--- config.mk ---
export PLATFORM = ihp-sg13g2
export DESIGN_NAME = vc_ingress_buffer_flat
export DESIGN_NICKNAME = d
export VERILOG_FILES = /design/src/rtl/vc_ingress_buffer_pkg.sv /design/src/rtl/vc_ingress_buffer_if.sv /design/src/rtl/vc_ingress_buffer_fifo_param.sv /design/src/rtl/vc_ingress_buffer.sv /design/src/flat_wrapper.sv
export SDC_FILE = /design/constraint.sdc
export NUM_CORES = 1
export LEC_CHECK = 0
export BUFFER_PORTS_ARGS = -buffer_cell sg13g2_buf_1
export CELL_PAD_IN_SITES_DETAIL_PLACEMENT = 1
export CELL_PAD_IN_SITES_GLOBAL_PLACEMENT = 1
export CORE_ASPECT_RATIO = 0.6
export CORE_UTILIZATION = 50
export CTS_BUF_LIST = sg13g2_buf_8
export DETAILED_ROUTE_END_ITERATION = 6
export GPL_ROUTABILITY_DRIVEN = 0
export PLACE_DENSITY = 0.83
export SLEW_MARGIN = 40
export SYNTH_ARGS = -nofsm -noshare
export SYNTH_HDL_FRONTEND = slang
export SYNTH_SLANG_ARGS = --single-unit
export TNS_END_PERCENT = 20
--- constraint.sdc ---
create_clock -name clk -period 1.35 [get_ports clk]
set_input_delay 0.135 -clock clk [delete_from_list [all_inputs] [get_ports clk]]
set_output_delay 0.135 -clock clk [all_outputs]
set_load 0.01 [all_outputs]
--- src/rtl/vc_ingress_buffer_pkg.sv ---
// Shared constants and helpers for the virtual-channel ingress buffer.
// Holds the default geometry, the depth and count-width formulas, and the VC field decode.
package vc_pkg;

  localparam int DEF_DATA_WIDTH = 6;
  localparam int DEF_NUM_VC     = 2;
  localparam int DEF_ADDR_WIDTH = 2;

  function automatic int depth_of(input int addr_width);
    return 1 << addr_width;
  endfunction

  // One extra bit so that a completely full FIFO is distinguishable from an empty one.
  function automatic int cnt_w_of(input int addr_width);
    return addr_width + 1;
  endfunction

  // The VC number is carried in the top sel_w bits of the word.
  function automatic int unsigned vc_field(input logic [63:0] word, input int data_width,
                                           input int sel_w);
    logic [63:0] sh;
    logic [63:0] mask;
    sh   = word >> (data_width - sel_w);
    mask = (64'd1 << sel_w) - 64'd1;
    return 32'(sh & mask);
  endfunction

endpackage

--- src/rtl/vc_ingress_buffer_if.sv ---
// Handshake and status bundle between the upstream source (master) and the ingress buffer (slave).
interface vc_ingress_buffer_if #(
  parameter int DATA_WIDTH = 6,
  parameter int NUM_VC     = 2,
  parameter int ADDR_WIDTH = 2
);
  logic                         wr_enable;
  logic [DATA_WIDTH-1:0]        data_in;
  logic [NUM_VC-1:0]            pop;
  logic [ADDR_WIDTH:0]          umbral_almost_full;
  logic [ADDR_WIDTH:0]          umbral_almost_empty;
  logic [NUM_VC*DATA_WIDTH-1:0] data_out;
  logic [NUM_VC-1:0]            full;
  logic [NUM_VC-1:0]            empty;
  logic [NUM_VC-1:0]            almost_full;
  logic [NUM_VC-1:0]            almost_empty;
  logic [NUM_VC-1:0]            error;
  logic                         pause;

  modport master (
    output wr_enable, data_in, pop, umbral_almost_full, umbral_almost_empty,
    input  data_out, full, empty, almost_full, almost_empty, error, pause
  );

  modport slave (
    input  wr_enable, data_in, pop, umbral_almost_full, umbral_almost_empty,
    output data_out, full, empty, almost_full, almost_empty, error, pause
  );
endinterface

--- src/rtl/vc_ingress_buffer_fifo_param.sv ---
// One synchronous FIFO with occupancy flags, sticky overflow/underflow error and a registered read port.
module fifo_param
  import vc_pkg::*;
#(
  parameter int DATA_WIDTH = DEF_DATA_WIDTH,
  parameter int ADDR_WIDTH = DEF_ADDR_WIDTH
) (
  input  logic                  clk,
  input  logic                  reset,
  input  logic                  push,
  input  logic                  pop,
  input  logic [DATA_WIDTH-1:0] wdata,
  input  logic [ADDR_WIDTH:0]   umbral_almost_full,
  input  logic [ADDR_WIDTH:0]   umbral_almost_empty,
  output logic [DATA_WIDTH-1:0] rdata,
  output logic                  full,
  output logic                  empty,
  output logic                  almost_full,
  output logic                  almost_empty,
  output logic                  almost_full_nxt,
  output logic                  error
);
  localparam int DEPTH = depth_of(ADDR_WIDTH);
  localparam int CNT_W = cnt_w_of(ADDR_WIDTH);
  localparam logic [CNT_W-1:0] DEPTH_C = CNT_W'(DEPTH);

  logic [DATA_WIDTH-1:0] mem_q [DEPTH];
  logic [ADDR_WIDTH-1:0] wr_ptr_q, wr_ptr_d;
  logic [ADDR_WIDTH-1:0] rd_ptr_q, rd_ptr_d;
  logic [CNT_W-1:0]      count_q, count_d;
  logic [DATA_WIDTH-1:0] rdata_q, rdata_d;
  logic                  error_q, error_d;
  logic                  is_full, is_empty, push_ok, pop_ok;

  always_comb begin
    is_full  = (count_q == DEPTH_C);
    is_empty = (count_q == '0);
    pop_ok   = pop && !is_empty;
    // A full FIFO still takes a push when the same edge frees a slot.
    push_ok  = push && (!is_full || pop_ok);
    wr_ptr_d = wr_ptr_q;
    rd_ptr_d = rd_ptr_q;
    count_d  = count_q;
    rdata_d  = rdata_q;
    error_d  = error_q;
    if (push_ok) wr_ptr_d = wr_ptr_q + 1'b1;
    if (pop_ok) begin
      rd_ptr_d = rd_ptr_q + 1'b1;
      rdata_d  = mem_q[rd_ptr_q];
    end
    case ({push_ok, pop_ok})
      2'b10:   count_d = count_q + 1'b1;
      2'b01:   count_d = count_q - 1'b1;
      default: count_d = count_q;
    endcase
    if ((push && !push_ok) || (pop && is_empty)) error_d = 1'b1;
    almost_full_nxt = (count_d >= umbral_almost_full);
  end

  always_ff @(posedge clk) begin
    if (reset && push_ok) mem_q[wr_ptr_q] <= wdata;
  end

  always_ff @(posedge clk) begin
    if (!reset) begin
      wr_ptr_q <= '0;
      rd_ptr_q <= '0;
      count_q  <= '0;
      rdata_q  <= '0;
      error_q  <= 1'b0;
    end else begin
      wr_ptr_q <= wr_ptr_d;
      rd_ptr_q <= rd_ptr_d;
      count_q  <= count_d;
      rdata_q  <= rdata_d;
      error_q  <= error_d;
    end
  end

  // Flags follow the registered count, so thresholds act on them immediately.
  assign full         = is_full;
  assign empty        = is_empty;
  assign almost_full  = (count_q >= umbral_almost_full);
  assign almost_empty = (count_q <= umbral_almost_empty);
  assign rdata        = rdata_q;
  assign error        = error_q;

endmodule

--- src/rtl/vc_ingress_buffer.sv ---
// Ingress stage: steers each word to the FIFO named by its VC field and throttles the source via pause.
module vc_ingress_buffer
  import vc_pkg::*;
#(
  parameter int DATA_WIDTH = DEF_DATA_WIDTH,
  parameter int NUM_VC     = DEF_NUM_VC,
  parameter int ADDR_WIDTH = DEF_ADDR_WIDTH
) (
  input logic              clk,
  input logic              reset,
  vc_ingress_buffer_if.slave bus
);
  localparam int VC_SEL_W = $clog2(NUM_VC);

  logic [VC_SEL_W-1:0]          vc_sel;
  logic [NUM_VC-1:0]            push_vec;
  logic [NUM_VC-1:0]            af_nxt;
  logic [NUM_VC*DATA_WIDTH-1:0] data_out_w;
  logic [NUM_VC-1:0]            full_w, empty_w, af_w, ae_w, error_w;
  logic                         pause_q, pause_d;

  always_comb begin
    vc_sel   = VC_SEL_W'(vc_field(64'(bus.data_in), DATA_WIDTH, VC_SEL_W));
    push_vec = '0;
    for (int k = 0; k < NUM_VC; k++) begin
      push_vec[k] = bus.wr_enable && (vc_sel == VC_SEL_W'(k));
    end
    pause_d = |af_nxt;
  end

  for (genvar g = 0; g < NUM_VC; g++) begin : g_vc
    fifo_param #(
      .DATA_WIDTH(DATA_WIDTH),
      .ADDR_WIDTH(ADDR_WIDTH)
    ) u_fifo (
      .clk                (clk),
      .reset              (reset),
      .push               (push_vec[g]),
      .pop                (bus.pop[g]),
      .wdata              (bus.data_in),
      .umbral_almost_full (bus.umbral_almost_full),
      .umbral_almost_empty(bus.umbral_almost_empty),
      .rdata              (data_out_w[g*DATA_WIDTH +: DATA_WIDTH]),
      .full               (full_w[g]),
      .empty              (empty_w[g]),
      .almost_full        (af_w[g]),
      .almost_empty       (ae_w[g]),
      .almost_full_nxt    (af_nxt[g]),
      .error              (error_w[g])
    );
  end

  // pause is registered from next-state almost_full so it rises together with the flag.
  always_ff @(posedge clk) begin
    if (!reset) pause_q <= 1'b0;
    else        pause_q <= pause_d;
  end

  assign bus.data_out     = data_out_w;
  assign bus.full         = full_w;
  assign bus.empty        = empty_w;
  assign bus.almost_full  = af_w;
  assign bus.almost_empty = ae_w;
  assign bus.error        = error_w;
  assign bus.pause        = pause_q;

endmodule

--- src/flat_wrapper.sv ---
// flat-port wrapper written by rule: the top's interface ports become plain ports
module vc_ingress_buffer_flat import vc_pkg::*;
#(
  parameter int DATA_WIDTH = DEF_DATA_WIDTH,
  parameter int NUM_VC     = DEF_NUM_VC,
  parameter int ADDR_WIDTH = DEF_ADDR_WIDTH
)
  (clk, reset, bus_wr_enable, bus_data_in, bus_pop, bus_umbral_almost_full, bus_umbral_almost_empty, bus_data_out, bus_full, bus_empty, bus_almost_full, bus_almost_empty, bus_error, bus_pause);
  vc_ingress_buffer_if #(.DATA_WIDTH(DATA_WIDTH), .NUM_VC(NUM_VC), .ADDR_WIDTH(ADDR_WIDTH)) bus_i ();
  input logic clk;
  input logic reset;
  input wire logic [$bits(bus_i.wr_enable)-1:0] bus_wr_enable;
  input wire logic [$bits(bus_i.data_in)-1:0] bus_data_in;
  input wire logic [$bits(bus_i.pop)-1:0] bus_pop;
  input wire logic [$bits(bus_i.umbral_almost_full)-1:0] bus_umbral_almost_full;
  input wire logic [$bits(bus_i.umbral_almost_empty)-1:0] bus_umbral_almost_empty;
  output wire logic [$bits(bus_i.data_out)-1:0] bus_data_out;
  output wire logic [$bits(bus_i.full)-1:0] bus_full;
  output wire logic [$bits(bus_i.empty)-1:0] bus_empty;
  output wire logic [$bits(bus_i.almost_full)-1:0] bus_almost_full;
  output wire logic [$bits(bus_i.almost_empty)-1:0] bus_almost_empty;
  output wire logic [$bits(bus_i.error)-1:0] bus_error;
  output wire logic [$bits(bus_i.pause)-1:0] bus_pause;
  assign bus_i.wr_enable = bus_wr_enable;
  assign bus_i.data_in = bus_data_in;
  assign bus_i.pop = bus_pop;
  assign bus_i.umbral_almost_full = bus_umbral_almost_full;
  assign bus_i.umbral_almost_empty = bus_umbral_almost_empty;
  assign bus_data_out = bus_i.data_out;
  assign bus_full = bus_i.full;
  assign bus_empty = bus_i.empty;
  assign bus_almost_full = bus_i.almost_full;
  assign bus_almost_empty = bus_i.almost_empty;
  assign bus_error = bus_i.error;
  assign bus_pause = bus_i.pause;
  vc_ingress_buffer #(.DATA_WIDTH(DATA_WIDTH), .NUM_VC(NUM_VC), .ADDR_WIDTH(ADDR_WIDTH)) u_core (.clk(clk), .reset(reset), .bus(bus_i));
endmodule
==> results of run 1 <==
==> timing repair <==
item                                    CTS  global route
endpoints found under the setup margin    0            22
setup buffers                             0             1
resized for setup                         0             7
==> final cells by class <==
class / count / area share [%]
Inverter: 11 / 0.758
Timing Repair Buffer: 69 / 6.28
Tie cell: 77 / 6.67
Clock buffer: 17 / 4.79
Sequential cell: 77 / 45.1
Clock inverter: 3 / 0.195
Multi-Input combinational cell: 233 / 36.2
==> final timing paths <==
| kind | from | end | slack [ns] | cells past startpoint |
|---|---|---|---|---|
| max | u_core.g_vc[0].u_fifo.count_q[2] | u_core.bus.pause | 0.07 | 7 |
| min | bus_data_in[4] | u_core.g_vc[0].u_fifo.mem_q[0][4] | 0.22 | 2 |
| max reg2reg | u_core.g_vc[0].u_fifo.count_q[2] | u_core.bus.pause | 0.07 | 7 |
| min reg2reg | u_core.g_vc[0].u_fifo.mem_q[1][5] | u_core.g_vc[0].u_fifo.mem_q[1][5] | 0.27 | 1 |
==> stage by stage <==
| step | hold slack, ns | setup TNS, ns |
|---|---|---|
| floorplan | 0.254 | 0 |
| global placement | 0.266 | 0 |
| detailed placement | 0.267 | -0.000857 |
| CTS | 0.217 | 0 |
| global route | 0.224 | 0 |
| finish | 0.220 | 0 |
==> kinds of logic (layout without fill, tap and decap cells) <==
group | Yosys count | after routing | share of synthesized area (%)
other | 1 | 77 | 0.101
AO/OA/AOI/OAI | 57 | 57 | 8.14
XOR/XNOR | 11 | 11 | 2.23
flip-flops | 77 | 77 | 52.6
AND/OR/NAND/NOR | 108 | 108 | 14.1
buffers and inverters | 39 | 100 | 5.11
multiplexers | 57 | 57 | 17.8
==> layer usage <==
metal	track usage [%]	routed length, um
Metal3	12.9	6050
Metal2	19.8	7050
Metal4	0	178
Metal5	0	1
==> worst max-delay path, delay by kind of cell, from the launching register on <==
family          cells  cell delay (ns)
simple gates        2             0.25
compound gates      4             0.47
mux                 1             0.20
flops               1             0.24
==> synth_stat cells, drive strengths merged <==
cell type / n / share of area, %
a21o: 3 / 0.53
a21oi: 28 / 3.7
a221oi: 7 / 1.4
a22oi: 4 / 0.60
and2: 13 / 1.7
and3: 3 / 0.53
and4: 1 / 0.20
buf: 28 / 4.2
dfrbpq: 77 / 53
inv: 11 / 0.88
mux2: 45 / 11
mux4: 12 / 6.4
nand2: 25 / 2.6
nand2b: 17 / 2.2
nand3: 2 / 0.25
nand3b: 5 / 0.88
nand4: 3 / 0.46
nor2: 21 / 2.2
nor2b: 2 / 0.30
nor3: 10 / 1.9
o21ai: 15 / 1.9
or2: 5 / 0.63
or3: 1 / 0.18
tiehi: 1 / 0.10
xnor2: 8 / 1.6
xor2: 3 / 0.61
==> flip-flops by register name, indices dropped and copies added (netlist names) <==
| register | cells |
|---|---|
| u_core.g_vc.u_fifo.mem_q | 48 |
| u_core.g_vc.u_fifo.rdata | 12 |
| u_core.g_vc.u_fifo.count_q | 6 |
| u_core.g_vc.u_fifo.rd_ptr_q | 4 |
| u_core.g_vc.u_fifo.error | 2 |
| u_core.g_vc.u_fifo.wr_ptr_q | 4 |
| u_core.bus.pause | 1 |
==> placed cells by master, fill, tap and decap left out, types with 3 or more instances in the layout <==
| master | Yosys | routed |
|---|---|---|
| sg13g2_xor2_1 | 3 | 3 |
| sg13g2_a21oi_1 | 26 | 26 |
| sg13g2_inv_1 | 9 | 12 |
| sg13g2_buf_1 | 19 | 61 |
| sg13g2_nand2_1 | 23 | 23 |
| sg13g2_xnor2_1 | 8 | 8 |
| sg13g2_dfrbpq_1 | 77 | 73 |
| sg13g2_buf_2 | 2 | 6 |
| sg13g2_o21ai_1 | 15 | 15 |
| sg13g2_buf_8 | 5 | 17 |
| sg13g2_and2_1 | 12 | 12 |
| sg13g2_nand2b_1 | 16 | 16 |
| sg13g2_nand3b_1 | 5 | 5 |
| sg13g2_mux4_1 | 12 | 12 |
| sg13g2_nor3_1 | 4 | 4 |
| sg13g2_dfrbpq_2 | 0 | 4 |
| sg13g2_nor3_2 | 6 | 6 |
| sg13g2_tiehi | 1 | 77 |
| sg13g2_or2_1 | 5 | 5 |
| sg13g2_and3_1 | 3 | 3 |
| sg13g2_a22oi_1 | 4 | 4 |
| sg13g2_nand4_1 | 3 | 3 |
| sg13g2_a221oi_1 | 7 | 7 |
| sg13g2_mux2_1 | 43 | 43 |
| sg13g2_a21o_1 | 3 | 3 |
| sg13g2_nor2_1 | 19 | 19 |
==> power groups by stage <==
stage	logic, mW	registers, mW	clock network [mW]
after floorplan	0.383	3.55	0
after global placement	0.464	3.59	0
after detailed placement	0.482	3.61	0
after CTS	0.486	3.58	1.54
after global routing	0.539	3.60	1.64
final	0.485	3.58	1.50
==> parameters.txt, run 1 <==
Parameter                              Value

Run
  Count of maximum capacitance violations    0

Clock tree
  Count of hold buffers inserted by post-cts repair    0
  TritonCTS clock tree    done
  Insertion delay of the later-clocked pin in the worst-skew pair    roughly 0.23 ns
  H-tree levels    4
  Clock input transition at the sequential cells of the worst setup and hold paths    about 0.03 ns
  Clock sinks    a little under 80
  Root buf cell    sg13g2_buf_8
  Total CTS buffers    17
  Clock buffer depth    2

Worst setup path
  WP data required    1.47 ns
  CP peak stage delay    roughly 0.24 ns
  Arrival time at the worst endpoint    approximately 1.4 ns
  Kind of start point of the critical path    flip-flop
  Worst setup path class    flip-flop to flip-flop
  Cells along the critical path    nand3b_1, mux2_2, o21ai_1, a21oi_1, a221oi_1, o21ai_1, and2_1
  Critical path endpoint category    flip-flop
  Critical-path maximum fanout    8
  Crit path top cell by count    sg13g2_o21ai_1
  Slowest library cell on the worst path    sg13g2_dfrbpq_2

Power
  Worst vdd rail ir drop    about 0.0081 V
  Switching power summed over all nets    between 0.9 and 1 mW
  Pwr per Cell Area    664 mW/mm2
  Switching share of power    between 10% and 20%
  Reg power frac    64.3%
  Cell-internal power    about 4.7 mW
  Relative contribution of the clock network to total power    a little over a quarter
  Overall power consumption    5.56 mW
  Leakage power of the design    between 300 and 400 nW
  Comb pwr share    roughly 8.7%

GRT
  Wire length of the first global-routing pass    about 21000 um
  GRT Overall Usage    under 10%
  Antenna violations before repair    0
  Remaining Overflow, GRT    0
  Via count of the first global-routing pass    between 3000 and 4000
  Largest net degree at the start of global routing    17

Timing
  Final setup fails    0
  Minimum clock period    1.28 ns
  Final Max Tran Viols    0
  Worst setup margin    0.0675 ns
  Unrepaired setup endpoints after global routing    no
  Fin crit share    95.0%
  Number of failing hold endpoints at the final stage    0
  Transition time at the pin with the least slew margin    roughly 0.37 ns
  Worst slew slack as a fraction of its limit    between 80% and 90%
  Max-fanout violation count    1
  Fmax achieved    ~780 MHz
  Final Skew    0.00225 ns

Status
  Violations in the final reports    fanout limit
  Status    complete, but fails checks

Logic synthesis
  Cell count after synthesis    between 300 and 400
  Number of distinct library cell variants in the gate-level netlist after synthesis    38
  Sequential area share after synthesis    52.6%
  Number of register bits inferred by synthesis    just under 80
  Warning count from the yosys run    1
  Synth Area per Inst    20.5 um2
  Cell area after synthesis    between 0.007 and 0.008 mm2

Layout
  Ratio of cells with drive above 1 in the final layout    about a tenth
  Area growth from synthesis to layout    16.7%
  Final design utilization    around 60%
  Filler cell count    ~900
  Storage cell area    0.00378 mm2
  Multi-input gate area in the final layout    slightly above 0.003 mm2
  Inserted Diodes    0
  Count of placed standard cells in the final layout, fillers left out    487
  Final net count    503
  Post-layout instance area    approximately 0.0084 mm2

Floorplan
  Row count    24
  I/O pin count    40
  Area of the die    about 0.024 mm2
  Tap cells    0
  Width of the die    ~190 um
  Die extent in y    between 100 and 150 um
  Placeable core region    approximately 0.014 mm2
  Initial core utilization    51.3%

Drt
  Routed WL    around 13000 um
  Per-cell via count in the routed design    between 5 and 6
  Post-DR wirelength/cell    27.3 um
  DRC    0
  1st-iter DRT viols    between 150 and 200
  Remaining number of nets flagged by the antenna check after routing    0
  Drt first pass iters    4
  Total number of vias    between 2000 and 3000

Placement
  Buffers on Ports    39
  Post-placement setup slack    -0.000857 ns
  Dpl hpwl    about 10000 um
  Cell Area, Placed    just under 0.008 mm2
  Number of placed instances with taps included    between 400 and 500

Hold path
  Class of the most critical hold timing path    primary input to flip-flop
Note: power is estimated with default switching activity, not from simulation.
==> run 2, diff against run 1 <==
BUFFER_PORTS_ARGS = unset   (was -buffer_cell sg13g2_buf_1)
CORE_UTILIZATION = 53   (was 50)
DONT_BUFFER_PORTS = 1   (was unset)
==> parameters.txt, run 2 (synthesis results as in run 1) <==
Parameter                              Value

Clock tree
  Total CTS buffers    17
  # Post-CTS Setup Buffers    0
  Clock input transition at the sequential cells of the worst setup and hold paths    roughly 0.03 ns
  Insertion delay of the later-clocked pin in the worst-skew pair    about 0.23 ns
  H-tree levels    4
  Clock buffer depth    2
  Root buf cell    sg13g2_buf_8
  TritonCTS clock tree    done
  Clock sinks    a little under 80

Layout
  Most frequent standard cell in the layout excluding fill and tap cells    sg13g2_tiehi
  Final net count    462
  Area growth from synthesis to layout    12.8%
  Ratio of cells with drive above 1 in the final layout    between 10% and 20%
  Most used cells in the layout excluding fill and tap cells    sg13g2_tiehi, sg13g2_dfrbpq_1, sg13g2_mux2_1
  Inserted Diodes    0
  Final design utilization    between 60% and 70%
  Register name with the most flops    u_core.g_vc.u_fifo.mem_q
  Max FFs per register    48

Timing
  Total negative slack    0 ns
  Transition time at the pin with the least slew margin    roughly 0.38 ns
  Max-fanout violation count    1
  Worst slew slack as a fraction of its limit    between 80 and 90%
  Minimum clock period    about 1.2 ns
  Number of failing hold endpoints at the final stage    0
  Final Max Tran Viols    0
  Final Skew    roughly 0.0033 ns
  Fmax achieved    approximately 800 MHz
  Fin crit share    a little over 90%
  Unrepaired setup endpoints after global routing    no
  Final setup fails    0

Drt
  Drt first pass iters    5
  Highest metal used    Metal4
  Metal4 layer wire length in the routed design    between 100 and 150 um
  1st-iter DRT viols    148
  Remaining number of nets flagged by the antenna check after routing    0
  Post-DR wirelength/cell    30.5 um
  DRT Metal2 WL    roughly 7000 um
  DRC    0
  Detailed-routed wire length on Metal3    6480 um
  Routed WL    approximately 14000 um
  Total number of vias    approximately 2700
  Per-cell via count in the routed design    slightly above 6

Floorplan
  Row count    23
  Width of the die    approximately 190 um
  Die extent in y    about 130 um
  Tap cells    0
  Placeable core region    0.0130 mm2
  Area of the die    0.0232 mm2
  I/O pin count    40
  Initial core utilization    ~55%

Placement
  Buffers on Ports    0
  Dpl hpwl    roughly 10000 um

Worst setup path
  Slowest library cell on the worst path    sg13g2_dfrbpq_1
  Crit path top cell by count    sg13g2_mux2_1
  WP data required    1.46 ns
  Worst setup path class    flip-flop to flip-flop
  Arrival time at the worst endpoint    roughly 1.4 ns
  Critical-path maximum fanout    7
  Kind of start point of the critical path    flip-flop
  Critical path endpoint category    flip-flop
  CP peak stage delay    approximately 0.22 ns
  Cells along the critical path    buf_2, mux2_1, mux2_1, a221oi_1, a21oi_1, o21ai_1, and2_1

Status
  Status    complete, but fails checks
  Violations in the final reports    fanout limit

Power
  Pwr per Cell Area    around 690 mW/mm2
  Leakage power of the design    about 310 nW
  Worst vdd rail ir drop    ~0.012 V

GRT
  GRT Overall Usage    under 10%
  Wire length of the first global-routing pass    between 20000 and 25000 um
  Largest net degree at the start of global routing    17
  Via count of the first global-routing pass    3032
  Remaining Overflow, GRT    0
  Antenna violations before repair    0

Run
  Count of maximum capacitance violations    0

Hold path
  Class of the most critical hold timing path    primary input to flip-flop
run 2: cell count changes in the layout (fill, tap and decap cells not counted):
cell	before	now
sg13g2_buf_8	17	18
sg13g2_buf_4	2	0
sg13g2_dfrbpq_2	4	2
sg13g2_dlygate4sd3_1	0	2
sg13g2_buf_1	61	20
sg13g2_dfrbpq_1	73	75
sg13g2_buf_2	6	5
run 2: area by class of cell:
cell class | count | area, um2
fillers | 772 | 4930
flip-flops and latches | 77 | 3780
multi-input cells | 233 | 3030
tie cells | 77 | 559
clock buffers | 17 | 401
repair buffers | 28 | 247
inverters | 11 | 63.5
clock inverters | 3 | 16.3
run 2: final timing paths:
check | endpoint | startpoint | depth (start not counted) | slack, ns
setup / recovery | u_core.bus.pause | u_core.g_vc[0].u_fifo.count_q[0] | 7 | 0.10
setup reg to reg | u_core.bus.pause | u_core.g_vc[0].u_fifo.count_q[0] | 7 | 0.10
hold / removal | u_core.g_vc[0].u_fifo.mem_q[0][1] | bus_data_in[1] | 1 | 0.04
hold reg to reg | u_core.g_vc[0].u_fifo.mem_q[3][5] | u_core.g_vc[0].u_fifo.mem_q[3][5] | 1 | 0.28
run 2: repair_timing:
action | in CTS | in global routing
endpoints found under the hold margin | 2 | 1
setup endpoints to repair | 0 | 17
gates resized for setup | 0 | 5
hold buffers | 1 | 1
run 2: critical path, delay by kind of cell, from the launching register on:
kind,cells,cell delay (ns)
AOI/OAI and AO/OA,3,0.41
muxes,2,0.26
DFF,1,0.22
buffers and inverters,1,0.14
and+or+nand+nor,1,0.10
run 2: power breakdown:
part | internal (mW) | switching [mW]
Combinational | 0.261 | 0.184
Sequential | 3.46 | 0.124
Clock | 0.921 | 0.595
Total | 4.64 | 0.903
run 2: per-layer routing:
metal | track usage (%) | up-vias
Metal1 | - | 1415
Metal2 | 19.3 | 1281
Metal3 | 14.0 | 24
Metal4 | 0 | 0
Metal5 | 0 | -
run 2: stage by stage:
| stage | area (um2) | std cells | power, mW | worst slack (ns) | hold slack [ns] |
|---|---|---|---|---|---|
| 5_1_grt | 8090 | 446 | 5.73 | 0.0190 | 0.0188 |
| 6_report | 8090 | 446 | 5.55 | 0.102 | 0.0359 |
| 3_5_place_dp | 7640 | 424 | 4.05 | 0.0539 | 0.240 |
| 2_1_floorplan | 7730 | 426 | 3.94 | 0.226 | 0.254 |
| 3_3_place_gp | 7640 | 424 | 4.02 | 0.0850 | 0.231 |
| 4_1_cts | 8070 | 445 | 5.57 | 0.0391 | 0.000734 |
==> run 3, diff against run 2 <==
PLACE_DENSITY = 0.81   (was 0.83)
==> parameters.txt, run 3 (synthesis results as in run 1) <==
Parameter                              Value

Worst setup path
  Critical path endpoint category    flip-flop
  Slowest library cell on the worst path    sg13g2_dfrbpq_1
  Arrival time at the worst endpoint    approximately 1.4 ns
  Crit path top cell by count    sg13g2_o21ai_1
  End of the worst register-to-register path    u_core.bus.pause
  Worst reg2reg path startpoint    u_core.g_vc[0].u_fifo.count_q[0]
  Cells along the critical path    buf_2, o21ai_1, mux2_1, a221oi_1, a21oi_1, o21ai_1, and2_1
  CP peak stage delay    0.25 ns
  WP data required    1.46 ns
  R2r setup slk    around 0.072 ns
  Register-to-Register Path Depth    7
  Kind of start point of the critical path    flip-flop
  Cell type group with the largest total delay on the critical path    compound AO/OA/AOI/OAI gates
  Critical-path maximum fanout    6
  Worst setup path class    flip-flop to flip-flop
  WP buf/inv    1

GRT
  GRT Overall Usage    under 10%
  Remaining Overflow, GRT    0
  Most Used Layer, Global Route    Metal2
  Metal3 routing resource usage after global routing    between 10 and 15%
  Wire length of the first global-routing pass    21100 um
  Antenna violations before repair    0
  Metal2 Usage GRT    between 15 and 20%
  Largest net degree at the start of global routing    17
  Via count of the first global-routing pass    2974
  Global-route track usage on Metal4    0%

Timing
  Number of failing hold endpoints at the final stage    0
  Worst setup margin    approximately 0.072 ns
  Unrepaired setup endpoints after global routing    yes
  Minimum clock period    ~1.3 ns
  Fmax achieved    ~800 MHz
  Worst slew slack as a fraction of its limit    84.6%
  Final setup fails    0
  Final Skew    a little over 0.008 ns
  Final Max Tran Viols    0
  Max-fanout violation count    1
  Fin crit share    between 90% and 100%
  Transition time at the pin with the least slew margin    roughly 0.39 ns

Drt
  Routed WL    13400 um
  DRC    0
  Drt first pass iters    6
  1st-iter DRT viols    97
  Detailed-routed wire length on Metal3    ~6300 um
  DRT Metal2 WL    6880 um
  Remaining number of nets flagged by the antenna check after routing    0
  Post-DR wirelength/cell    about 30 um
  Per-cell via count in the routed design    approximately 6
  Total number of vias    between 2000 and 3000
  Metal4 layer wire length in the routed design    223 um

Placement
  Cell Area, Placed    roughly 0.0076 mm2
  Dpl hpwl    10200 um
  Buffers on Ports    0
  Post-placement setup slack    about 0.029 ns

Layout
  Ratio of cells with drive above 1 in the final layout    between 10% and 20%
  Inserted Diodes    0
  Final design utilization    roughly 62%
  Final net count    between 400 and 500
  Area growth from synthesis to layout    12.8%
  Most used cells in the layout excluding fill and tap cells    sg13g2_tiehi, sg13g2_dfrbpq_1, sg13g2_mux2_1
  Post-layout instance area    about 0.008 mm2
  Max FFs per register    48
  Most frequent standard cell in the layout excluding fill and tap cells    sg13g2_tiehi
  Register name with the most flops    u_core.g_vc.u_fifo.mem_q

Clock tree
  Insertion delay of the later-clocked pin in the worst-skew pair    around 0.23 ns
  Clock buffer depth    2
  Clock input transition at the sequential cells of the worst setup and hold paths    0.03 ns
  H-tree levels    4
  Root buf cell    sg13g2_buf_8
  TritonCTS clock tree    done
  Total CTS buffers    17
  Clock sinks    77

Floorplan
  Row count    23
  Width of the die    185 um
  Die extent in y    about 130 um
  I/O pin count    40
  Initial core utilization    approximately 55%
  Placeable core region    between 0.01 and 0.015 mm2
  Area of the die    about 0.023 mm2
  Tap cells    0

Hold path
  Hold-critical path depth    1
  Hold worst-path end    u_core.g_vc[1].u_fifo.mem_q[3][0]
  Class of the most critical hold timing path    primary input to flip-flop
  Worst Hold Launch    bus_data_in[0]

Power
  Relative contribution of the clock network to total power    a little over a quarter
  Pwr per Cell Area    between 600 and 700 mW/mm2
  Worst vdd rail ir drop    0.00755 V
  Leakage power of the design    slightly above 300 nW
  Switching share of power    roughly 16%
  Comb pwr share    roughly 8%
  Switching power summed over all nets    around 0.89 mW
  Cell-internal power    around 4.6 mW
  Reg power frac    64.8%

Run
  Count of maximum capacitance violations    0

Status
  Violations in the final reports    fanout limit
  Status    complete, but fails checks
[run 3: cell count changes in the layout (fill, tap and decap cells not counted)]
| cell | change |
|---|---|
| sg13g2_dfrbpq_2 | -1 |
| sg13g2_buf_8 | -1 |
| sg13g2_buf_2 | +3 |
| sg13g2_dfrbpq_1 | +1 |
| sg13g2_buf_1 | -4 |
| sg13g2_buf_4 | +2 |
[run 3: power by group through the flow]
| stage | Clock (mW) | Combinational [mW] | Sequential (mW) |
|---|---|---|---|
| 2_1_floorplan | 0 | 0.383 | 3.55 |
| 3_3_place_gp | 0 | 0.409 | 3.60 |
| 3_5_place_dp | 0 | 0.425 | 3.61 |
| 4_1_cts | 1.54 | 0.433 | 3.59 |
| 5_1_grt | 1.63 | 0.488 | 3.61 |
| 6_report | 1.51 | 0.439 | 3.58 |
[run 3: area by class of cell]
| type | instances | area [um2] |
|---|---|---|
| tie | 77 | 559 |
| timing repair buffer | 28 | 250 |
| clock buffer | 17 | 401 |
| multi-input combinational | 233 | 3030 |
| fill | 793 | 4920 |
| inverter | 11 | 63.5 |
| sequential | 77 | 3770 |
| clock inverter | 3 | 16.3 |
[run 3: metal layers]
metal | share of wire [%] | vias up
Metal5 | 0 | -
Metal2 | 51 | 1256
Metal4 | 1.7 | 0
Metal1 | - | 1411
Metal3 | 47 | 35
[run 3: worst reg2reg max path, delay by kind of cell, from the launching register on]
| kind | cells | stage delay [ns] |
|---|---|---|
| mux | 1 | 0.14 |
| buf+inv | 1 | 0.15 |
| compound gates | 4 | 0.51 |
| flops | 1 | 0.25 |
| simple gates | 1 | 0.10 |
[run 3: metrics by stage]
stage / hold slack, ns / setup TNS, ns / power [mW] / instances
after floorplan: 0.254 / 0 / 3.94 / 426
after global placement: 0.243 / 0 / 4.01 / 423
after detailed placement: 0.244 / 0 / 4.04 / 423
after CTS: 0.00189 / 0 / 5.56 / 444
after global routing: 0.00750 / -0.00996 / 5.72 / 446
final: 0.0369 / 0 / 5.53 / 446
[run 3: repair_timing]
action / CTS / global route
hold buffers: 1 / 1
endpoints found under the setup margin: 0 / 14
setup buffers: 0 / 1
endpoints found under the hold margin: 2 / 1
resized for setup: 0 / 8
[run 3: worst max-delay path by stage]
stage,start,end,depth (start not counted)
2_1_floorplan,u_core.g_vc[0].u_fifo.count_q[1],u_core.bus.pause,7
3_3_place_gp,u_core.g_vc[0].u_fifo.count_q[1],u_core.bus.pause,8
3_5_place_dp,u_core.g_vc[0].u_fifo.count_q[1],u_core.bus.pause,8
4_1_cts,u_core.g_vc[0].u_fifo.count_q[1],u_core.bus.pause,8
5_1_grt,u_core.g_vc[0].u_fifo.count_q[0],u_core.g_vc[0].u_fifo.mem_q[2][0],6
6_report,u_core.g_vc[0].u_fifo.count_q[0],u_core.bus.pause,7
